### src/rtl/mips_hazard_scoreboard.sv
// +--------------------------------------------------------------------------+
// | mips_hazard_scoreboard: in-flight destination scoreboard that produces   |
// | the ID-stage stall request, operand forward selects and a stall counter. |
// | Optional macro HAZARD_FWD_EN enables forwarding from ready slots.        |
// | Revision: 1.0                                                            |
// +--------------------------------------------------------------------------+
`default_nettype none

module mips_hazard_scoreboard #(
  parameter int ADDR_W     = 5,
  parameter int LAT_STAGES = 3,
  parameter int ALU_READY  = 2,
  parameter int LOAD_READY = 3,
  parameter int CNT_W      = 16,
  parameter int SEL_W      = 2
) (
  input  logic              clk,
  input  logic              nrst,
  input  logic [ADDR_W-1:0] id_rs,
  input  logic [ADDR_W-1:0] id_rt,
  input  logic              id_use_rs,
  input  logic              id_use_rt,
  input  logic [ADDR_W-1:0] id_wraddr,
  input  logic              id_wr_en,
  input  logic              id_is_load,
  input  logic              flush,
  input  logic              cnt_clr,
  output logic              stall,
  output logic [SEL_W-1:0]  fwd_a,
  output logic [SEL_W-1:0]  fwd_b,
  output logic [CNT_W-1:0]  stall_cnt
);

  logic [LAT_STAGES:1]             valid_q, valid_d;
  logic [LAT_STAGES:1][ADDR_W-1:0] addr_q, addr_d;
  logic [LAT_STAGES:1]             load_q, load_d;
  logic [CNT_W-1:0]                stall_cnt_q, stall_cnt_d;

  logic [1:0][ADDR_W-1:0] op_addr;
  logic [1:0]             op_use;
  logic [1:0]             op_blk;
  logic [1:0][SEL_W-1:0]  op_fwd;

  assign op_addr[0] = id_rs;
  assign op_addr[1] = id_rt;
  assign op_use[0]  = id_use_rs;
  assign op_use[1]  = id_use_rt;

  for (genvar i = 0; i < 2; i++) begin : g_opnd
    logic             hit;
    logic             rdy;
    logic [SEL_W-1:0] sel;

    // Scan oldest to youngest so the youngest matching slot wins.
    always_comb begin
      hit = 1'b0;
      rdy = 1'b0;
      sel = '0;
      for (int k = LAT_STAGES; k >= 1; k--) begin
        if (valid_q[k] && (addr_q[k] == op_addr[i])) begin
          hit = 1'b1;
          sel = SEL_W'(k);
`ifdef HAZARD_FWD_EN
          rdy = (k >= (load_q[k] ? LOAD_READY : ALU_READY));
`else
          rdy = 1'b0;
`endif
        end
      end
      if (!op_use[i] || (op_addr[i] == '0)) begin
        hit = 1'b0;
      end
    end

    assign op_blk[i] = hit && !rdy;
    assign op_fwd[i] = (hit && rdy) ? sel : '0;
  end

`ifndef HAZARD_FWD_EN
  logic unused_load;
  assign unused_load = ^load_q;
`endif

  assign stall     = |op_blk;
  assign fwd_a     = stall ? '0 : op_fwd[0];
  assign fwd_b     = stall ? '0 : op_fwd[1];
  assign stall_cnt = stall_cnt_q;

  // Older slots advance every cycle; only slot 1 sees stall/flush bubbles.
  always_comb begin
    valid_d    = '0;
    addr_d     = addr_q;
    load_d     = load_q;
    valid_d[1] = !stall && !flush && id_wr_en && (id_wraddr != '0);
    addr_d[1]  = id_wraddr;
    load_d[1]  = id_is_load;
    for (int k = 2; k <= LAT_STAGES; k++) begin
      valid_d[k] = valid_q[k-1];
      addr_d[k]  = addr_q[k-1];
      load_d[k]  = load_q[k-1];
    end
  end

  always_comb begin
    stall_cnt_d = stall_cnt_q;
    if (cnt_clr) begin
      stall_cnt_d = '0;
    end else if (stall && !(&stall_cnt_q)) begin
      stall_cnt_d = stall_cnt_q + 1'b1;
    end
  end

  always_ff @(posedge clk or negedge nrst) begin
    if (!nrst) begin
      valid_q     <= '0;
      addr_q      <= '0;
      load_q      <= '0;
      stall_cnt_q <= '0;
    end else begin
      valid_q     <= valid_d;
      addr_q      <= addr_d;
      load_q      <= load_d;
      stall_cnt_q <= stall_cnt_d;
    end
  end

endmodule

`default_nettype wire

### config.mk
export PLATFORM = ihp-sg13g2
export DESIGN_NAME = mips_hazard_scoreboard
export DESIGN_NICKNAME = d
export VERILOG_FILES = /design/src/rtl/mips_hazard_scoreboard.sv
export SDC_FILE = /design/constraint.sdc
export NUM_CORES = 1
export LEC_CHECK = 0
export ABC_AREA = 0
export BUFFER_PORTS_ARGS = -buffer_cell sg13g2_buf_2
export CAP_MARGIN = 5
export CORE_ASPECT_RATIO = 2
export CORE_MARGIN = 22
export CORE_UTILIZATION = 35
export CTS_CLUSTER_DIAMETER = 80
export CTS_CLUSTER_SIZE = 8
export DETAILED_ROUTE_END_ITERATION = 7
export GPL_ROUTABILITY_DRIVEN = 0
export PLACE_DENSITY = 0.65
export SETUP_SLACK_MARGIN = 0.2
export SLEW_MARGIN = 30
export SYNTH_ARGS = -nofsm -noshare
export SYNTH_HDL_FRONTEND = slang
export SYNTH_SLANG_ARGS = --single-unit
### constraint.sdc
create_clock -name clk -period 1.71 [get_ports clk]
set_input_delay 0.342 -clock clk [delete_from_list [all_inputs] [get_ports clk]]
set_output_delay 0.342 -clock clk [all_outputs]
set_load 0.01 [all_outputs]
==> summary.txt, run 1 <==
Layout
  – Synthesis-to-layout area growth: 24.4%
  – Multi-input logic area: 0.00167 mm^2
  – Final #Nets: 288
  – Final instance area: 0.00431 mm^2
  – Fill count: 627
  – Layout Cells excl Fill: 269
  – Storage cell area: 0.00167 mm^2
  – Share of layout cells above drive strength 1: 26.0%
  – Number of diodes: 0

Die
  – Starting Density: 35.3%
  – Std cell rows: 37
  – Tap cell count: 0
  – Chip height: 185 um
  – Die width: 114 um
  – Top Ports: 44
  – Core area: 0.00980 mm^2
  – Die area: 0.0211 mm^2

Timing
  – Peak Freq: 614 MHz
  – Final worst-path cycle share: 95.2%
  – Relative slew slack: 91.1%
  – Max-fanout violation count: 0
  – Min Tclk post-route: 1630 ps
  – RSZ-0062 raised after global routing: true
  – Clk_skew: 3.22 ps
  – Final Hold Viols: 0
  – Sum Neg Setup Slack: 0 ps
  – Hold_ws: 228 ps
  – Setup-failing EPs final: 0
  – Max-slew violation count: 0
  – Worst-Margin Slew: 222 ps
  – Setup WS post-layout: 81.4 ps

Setup path
  – CP Capture Type: primary output
  – R2R Setup Slk: 160 ps
  – FF-to-FF Start: addr_q[13]
  – Critical Path Source Type: input port
  – Worst EP required: 1370 ps
  – Worst path top cell family by delay: simple AND/OR/NAND/NOR gates
  – Critical-path top delay cell: a221oi_1
  – CP Max Fanout: 2
  – Crit Path Category: in2out
  – R2R cell count: 11
  – Critical path's largest stage delay: 200 ps
  – CP Cell Sequence: buf_16 > xor2_1 > nor4_2 > nand3_1 > a221oi_1 > or2_1 > buf_2
  – CP arrival: 1290 ps
  – RR Endpoint: stall_cnt[14]
  – Buffers & Inverters on Critical Path: 2

Clock tree
  – H-tree depth: 3
  – Skew-Pair Late Insertion Delay: 170 ps
  – Clock Pin Slew Worst Setup and Hold Paths: 30 ps
  – CTS tree: built
  – Bufs on Longest Clock Path: 2
  – CTS sink count: 34
  – Root Buffer: buf_8
  – CTS buffer count: 9

Yosys
  – Sequential share of the synthesized area: 48.1%
  – Post-Synthesis Cell Area: 0.00346 mm^2
  – Synth warn: 1
  – Cell taking the most area after synthesis: dfrbpq_1
  – Top cells by count, synth: dfrbpq_1 (34), xor2_1 (24), nor2_1 (19)
  – Most common cell in the netlist: dfrbpq_1
  – Synthesized instance count: 192
  – Average size of a mapped cell: 18.0 um^2
  – Top cells by area, synth: dfrbpq_1 (48%), xor2_1 (10%), mux2_1 (6.8%)
  – Top cell type's share of synthesized area: 48.1%
  – Count of different cell masters after synthesis: 29
  – Predominant post-synthesis flop cell: dfrbpq_1
  – FF+latch count, synth: 34

Route
  – Vias: 1523
  – DRT Wirelength: 6930 um
  – Routed Antenna Nets: 0
  – Post-route DRC: 0
  – Vias/cell: 5.66
  – Drt wl/cell: 25.7 um
  – Starting DRT DRC Count: 91
  – DR pass1 iterations: 4

Global routing
  – All-Layer GR Usage: 4.78%
  – Initial antenna violation count: 0
  – Largest net degree at the start of global routing: 9
  – First-pass GRT wire length: 10400 um
  – Gr ovfl total: 0
  – Vias in the first global route: 1575

Hold path
  – Hold Crit Start: valid_q[1]
  – Hold EP: valid_q[2]
  – Hold path depth: 0
  – HP Class: reg2reg

Place
  – Port Buffers: 38
  – Placed insts: 246
  – Post-DP Area: 0.00388 mm^2
  – Setup WS pre-CTS: 13.4 ps
  – Post-DP HPWL: 5520 um

Power
  – Pleak: 0.360 uW
  – P per Cell Area: 430 mW/mm^2
  – VDD IR max: 3.94 mV

Status
  – Outcome: finished, final reports clean

Run
  – MaxCap Viol Count: 0
## cells by family after synthesis
group / after synthesis / synth area share [%]
DFF: 34 / 48.1
buffers and inverters: 20 / 5.19
muxes: 13 / 6.82
xor gates and xnor gates: 30 / 12.6
and+or+nand+nor: 67 / 17.7
AOI/OAI and AO/OA: 27 / 9.38
other: 1 / 0.210
## per-layer routing
metal   part of all wire (%)  routed length (um)  vias to the layer above  global-route usage [%]
Metal2                    62                4310                      669                    14.0
Metal1                     -                   -                      834                       -
Metal5                     0                   0                        -                       0
Metal3                    36                2470                       20                    6.07
Metal4                   2.1                 145                        0                       0
## report_power, final
| part | internal [uW] | switching (uW) |
|---|---|---|
| combinational | 58.2 | 63.7 |
| clock | 396 | 231 |
| sequential | 1090 | 13.1 |
## cell type report
cell class                 instances  area share (%)
inverter                          11            1.39
multi-input combinational        137            38.9
tie                                4           0.674
clock inverter                     6           0.759
clock buffer                       9            4.93
sequential                        34            38.7
timing repair buffer              68            14.7
## sequential cells by signal (all words and copies together), names as in the netlist
signal     count
addr_q         5
addr_d        10
valid_q        3
stall_cnt     16
## how the worst max path moves through the flow
stage	from	to	slack (ps)	depth (start not counted)
after floorplan	id_rs[3]	stall	320	5
after global placement	id_rt[4]	stall	20	7
after detailed placement	id_rt[4]	stall	10	7
after CTS	id_rt[3]	stall	80	7
after global routing	id_rt[3]	stall	10	7
final	id_rt[3]	stall	80	7
## stage by stage
stage	util [%]	power, uW
after floorplan	-	1160
after global placement	39.6	1210
after detailed placement	39.6	1220
after CTS	43.2	1860
after global routing	43.9	1910
final	43.9	1850
## cells in the final DEF (no fill, tap or decap), types with 3 or more instances in the layout
cell,instances
a21oi_1,7
a21oi_2,9
a221oi_1,3
and2_1,5
buf_1,26
buf_2,36
buf_4,5
buf_8,9
dfrbpq_1,34
inv_1,17
mux2_1,13
nand2_1,4
nand3_1,5
nand4_1,4
nor2_1,19
nor2b_1,11
nor3_1,3
nor4_1,3
nor4_2,6
o21ai_1,4
tielo,4
xnor2_1,6
xor2_1,24
## timing repair
item,4_1_cts,5_1_grt
hold endpoints to repair,0,0
endpoints found under the setup margin,1,12
gates resized for setup,7,5
pin swaps,5,13
hold buffers,0,0
setup buffers,4,4
Note: power is estimated with default switching activity, not from simulation.
==> run 2, diff against run 1 <==
--- a/config.mk
+++ b/config.mk
@@ -16,6 +16,7 @@
 export DETAILED_ROUTE_END_ITERATION = 7
 export GPL_ROUTABILITY_DRIVEN = 0
 export PLACE_DENSITY = 0.65
+export RECOVER_POWER = 25
 export SETUP_SLACK_MARGIN = 0.2
 export SLEW_MARGIN = 30
 export SYNTH_ARGS = -nofsm -noshare
==> summary.txt, run 2 (synthesis results as in run 1) <==
Status
  – Outcome: finished, final reports clean

Clock tree
  – Bufs on Longest Clock Path: 2
  – Root Buffer: buf_8
  – CTS sink count: 34
  – CTS Hold Buffers Added: 0
  – Clock Pin Slew Worst Setup and Hold Paths: 30 ps
  – H-tree depth: 3
  – CTS buffer count: 9
  – Skew-Pair Late Insertion Delay: 170 ps
  – CTS tree: built

Layout
  – Final #Nets: 288
  – Final core area utilization: 43.8%
  – Share of layout cells above drive strength 1: 23.8%
  – Synthesis-to-layout area growth: 24.1%
  – Final instance area: 0.00429 mm^2
  – Number of diodes: 0
  – Most frequent cells in the layout: dfrbpq_1 (34), buf_1 (32), buf_2 (30)
  – Fill count: 629
  – Most common cell after layout, fill and taps aside: dfrbpq_1
  – Max FFs per register: 16

Route
  – Drt wl/cell: 25.8 um
  – DRT Wirelength: 6930 um
  – Metal4 wire length: 145 um
  – Vias/cell: 5.68
  – Post-route DRC: 0
  – Routed Antenna Nets: 0
  – Vias: 1528
  – DR pass1 iterations: 4
  – Routed length on Metal3: 2480 um
  – Metal2 WL: 4310 um
  – Starting DRT DRC Count: 84

Timing
  – Setup-failing EPs final: 0
  – Final worst-path cycle share: 95.2%
  – Max-slew violation count: 0
  – Final Hold Viols: 0
  – Min Tclk post-route: 1630 ps
  – Peak Freq: 614 MHz
  – Max-fanout violation count: 0
  – Relative slew slack: 91.1%
  – RSZ-0062 raised after global routing: true
  – Worst-Margin Slew: 222 ps
  – Clk_skew: 3.22 ps
  – Hold_ws: 228 ps
  – Sum Neg Setup Slack: 0 ps

Setup path
  – CP arrival: 1290 ps
  – Crit path from: id_rt[3]
  – Worst EP required: 1370 ps
  – Buffers & Inverters on Critical Path: 2
  – CP Max Fanout: 2
  – CP Capture Type: primary output
  – FF-to-FF Start: addr_q[13]
  – Crit Path Category: in2out
  – R2R Setup Slk: 160 ps
  – R2R cell count: 11
  – Critical path's largest stage delay: 200 ps
  – Worst path top cell family by delay: simple AND/OR/NAND/NOR gates
  – RR Endpoint: stall_cnt[14]
  – Critical-path top delay cell: a221oi_1
  – CP Cell Sequence: buf_16 > xor2_1 > nor4_2 > nand3_1 > a221oi_1 > or2_1 > buf_2
  – Critical Path Source Type: input port

Global routing
  – All-Layer GR Usage: 4.78%
  – Gr ovfl total: 0
  – First-pass GRT wire length: 10400 um
  – Largest net degree at the start of global routing: 9
  – Vias in the first global route: 1575
  – Initial antenna violation count: 0

Die
  – Chip height: 185 um
  – Top Ports: 44
  – Tap cell count: 0
  – Std cell rows: 37
  – Core area: 0.00980 mm^2
  – Die area: 0.0211 mm^2
  – Die width: 114 um
  – Starting Density: 35.3%

Hold path
  – Hold path depth: 0
  – Hold EP: valid_q[2]
  – HP Class: reg2reg
  – Hold Crit Start: valid_q[1]

Power
  – P per Cell Area: 430 mW/mm^2
  – Pleak: 0.360 uW
  – VDD IR max: 3.94 mV

Run
  – MaxCap Viol Count: 0

Place
  – Post-DP HPWL: 5520 um
  – Post-DP Area: 0.00388 mm^2
  – Port Buffers: 38
==> run 2: worst max path at each step <==
stage / depth (start not counted) / end / slack (ps)
finish: 7 / stall / 80
global route: 7 / stall / 10
CTS: 7 / stall / 80
detailed placement: 7 / stall / 10
global placement: 7 / stall / 20
floorplan: 5 / stall / 320
==> run 2: power by group <==
part / internal [uW] / switching, uW
Sequential: 1090 / 13.1
Clock: 396 / 231
Combinational: 56.8 / 63.7
Total: 1540 / 307
==> run 2: final cells by class <==
type                       instances  area [um^2]  area share [%]
multi-input combinational        137         1670            39.0
inverter                          11         59.9            1.39
sequential                        34         1670            38.8
clock buffer                       9          212            4.94
clock inverter                     6         32.7           0.760
timing repair buffer              68          622            14.5
tie                                4         29.0           0.676
==> run 2: per-stage QoR <==
step                setup WS, ps  std cells  total power [uW]
finish                      81.4        269              1850
global placement            19.9        246              1210
floorplan                    323        195              1160
CTS                         75.1        265              1860
global route                11.0        269              1910
detailed placement          13.4        246              1220
==> run 2: timing repair <==
action / in CTS / in global routing
endpoints found under the setup margin: 1 / 12
pin swaps: 5 / 13
setup buffers: 4 / 4
resized for setup: 7 / 5
==> run 2: per-layer routing <==
layer	vias to the layer above	share of wire (%)	GRT usage (%)
Metal4	0	2.1	0
Metal5	-	0	0
Metal3	20	36	6.07
Metal1	834	-	-
Metal2	674	62	14.0
==> run 3, diff against run 2 <==
--- a/config.mk
+++ b/config.mk
@@ -6,7 +6,6 @@
 export NUM_CORES = 1
 export LEC_CHECK = 0
 export ABC_AREA = 0
-export BUFFER_PORTS_ARGS = -buffer_cell sg13g2_buf_2
 export CAP_MARGIN = 5
 export CORE_ASPECT_RATIO = 2
 export CORE_MARGIN = 22
@@ -14,8 +13,9 @@
 export CTS_CLUSTER_DIAMETER = 80
 export CTS_CLUSTER_SIZE = 8
 export DETAILED_ROUTE_END_ITERATION = 7
+export DONT_BUFFER_PORTS = 1
 export GPL_ROUTABILITY_DRIVEN = 0
-export PLACE_DENSITY = 0.65
+export PLACE_DENSITY = 0.6
 export RECOVER_POWER = 25
 export SETUP_SLACK_MARGIN = 0.2
 export SLEW_MARGIN = 30
==> summary.txt, run 3 (synthesis results as in run 1) <==
Status
  – Outcome: finished, final reports clean

Die
  – Starting Density: 35.3%
  – Die area: 0.0211 mm^2
  – Die width: 114 um
  – Top Ports: 44
  – Std cell rows: 37
  – Chip height: 185 um
  – Core area: 0.00980 mm^2
  – Tap cell count: 0

Timing
  – Relative slew slack: 92.2%
  – RSZ-0062 raised after global routing: true
  – Peak Freq: 658 MHz
  – Clk_skew: 3.07 ps
  – Max-slew violation count: 0
  – Final worst-path cycle share: 88.8%
  – Sum Neg Setup Slack: 0 ps
  – Min Tclk post-route: 1520 ps
  – Setup WS post-layout: 191 ps
  – Worst-Margin Slew: 194 ps
  – Final Hold Viols: 0
  – Max-fanout violation count: 0
  – Setup-failing EPs final: 0

Route
  – Post-route DRC: 0
  – Drt wl/cell: 30.6 um
  – Starting DRT DRC Count: 54
  – Routed Antenna Nets: 0
  – Routed length on Metal3: 2510 um
  – Vias: 1361
  – DR pass1 iterations: 4
  – Metal4 wire length: 80 um
  – DRT Wirelength: 6600 um
  – Metal2 WL: 4010 um
  – Vias/cell: 6.30

Place
  – Setup WS pre-CTS: 89.0 ps
  – Post-DP HPWL: 5270 um
  – Port Buffers: 0
  – Placed insts: 194

Hold path
  – Hold path depth: 0
  – Hold EP: addr_d[8]
  – HP Class: in2reg
  – Hold Crit Start: id_wraddr[3]

Clock tree
  – CTS buffer count: 9
  – Bufs on Longest Clock Path: 2
  – CTS tree: built
  – H-tree depth: 3
  – Skew-Pair Late Insertion Delay: 170 ps
  – CTS sink count: 34
  – Clock Pin Slew Worst Setup and Hold Paths: 30 ps
  – Root Buffer: buf_8

Setup path
  – Critical path's largest stage delay: 220 ps
  – Worst EP required: 1370 ps
  – FF-to-FF Start: addr_d[9]
  – Buffers & Inverters on Critical Path: 0
  – R2R cell count: 10
  – Critical Path Source Type: flop
  – CP arrival: 1180 ps
  – CP Max Fanout: 3
  – Critical-path top delay cell: a221oi_1
  – Worst path top cell family by delay: simple AND/OR/NAND/NOR gates
  – RR Endpoint: stall_cnt[14]
  – R2R Setup Slk: 250 ps
  – Crit Path Category: reg2out
  – CP Cell Sequence: xor2_1 > nor4_2 > nand3_1 > a221oi_1 > or2_2
  – CP Capture Type: primary output

Layout
  – Final core area utilization: 38.5%
  – Layout Cells excl Fill: 216
  – Max FFs per register: 16
  – Storage cell area: 0.00167 mm^2
  – Final #Nets: 235
  – Multi-input logic area: 0.00165 mm^2
  – Fill count: 636
  – Number of diodes: 0
  – Most frequent cells in the layout: dfrbpq_1 (29), xor2_1 (24), nor2_1 (19)
  – Share of layout cells above drive strength 1: 16.7%
  – Synthesis-to-layout area growth: 9.18%
  – Most common cell after layout, fill and taps aside: dfrbpq_1

Global routing
  – Vias in the first global route: 1359
  – Gr ovfl total: 0
  – All-Layer GR Usage: 4.72%
  – Largest net degree at the start of global routing: 35
  – Initial antenna violation count: 0
  – First-pass GRT wire length: 10200 um

Power
  – Switch Pwr: 267 uW
  – Switching fraction of total power: 14.9%
  – Tot Pwr: 1790 uW
  – Comb power frac: 3.6%
  – Sequential power share: 61.7%
  – Internal power: 1520 uW
  – P per Cell Area: 473 mW/mm^2
  – Pleak: 0.388 uW
  – VDD IR max: 3.62 mV
  – Clk pwr share: 34.6%

Run
  – MaxCap Viol Count: 0
run 3: repair_timing:
| action | 4_1_cts | 5_1_grt |
|---|---|---|
| resized for setup | 4 | 7 |
| setup buffers | 4 | 3 |
| pin swaps | 4 | 12 |
| endpoints found under the setup margin | 1 | 13 |
| hold buffers | 0 | 0 |
run 3: worst max path at each step:
stage / from / cells after the start / endpoint / slack [ps]
finish: addr_d[8] / 5 / stall / 190
global route: addr_q[12] / 10 / stall_cnt[14] / 100
CTS: addr_q[12] / 5 / stall / 160
detailed placement: id_rt[3] / 7 / stall_cnt[12] / 90
global placement: id_rt[3] / 7 / stall_cnt[12] / 130
floorplan: id_rs[3] / 5 / stall / 320
run 3: per-layer routing:
metal   up-vias  part of all wire (%)  GRT usage [%]
Metal5        -                     0              0
Metal2      620                    61           13.5
Metal1      728                     -              -
Metal3       13                    38           6.23
Metal4        0                   1.2              0
run 3: per-stage QoR:
| step | hold slack, ps | cell area, um^2 |
|---|---|---|
| CTS | 189 | 3720 |
| global route | 182 | 3780 |
| global placement | 220 | 3420 |
| floorplan | 201 | 3480 |
| detailed placement | 219 | 3420 |
| finish | 199 | 3780 |
run 3: cell type report:
type	instances	area share [%]
tie	4	0.768
clock buffer	9	5.62
multi-input combinational	137	43.8
inverter	11	1.59
timing repair buffer	15	3.07
sequential	34	44.3
clock inverter	6	0.865
run 3: power by group through the flow:
| stage | clock [uW] | combinational, uW | sequential, uW |
|---|---|---|---|
| floorplan | 0 | 58.8 | 1110 |
| global placement | 0 | 55.6 | 1110 |
| detailed placement | 0 | 57.9 | 1110 |
| CTS | 634 | 61.2 | 1100 |
| global route | 661 | 70.0 | 1110 |
| finish | 619 | 65.2 | 1100 |
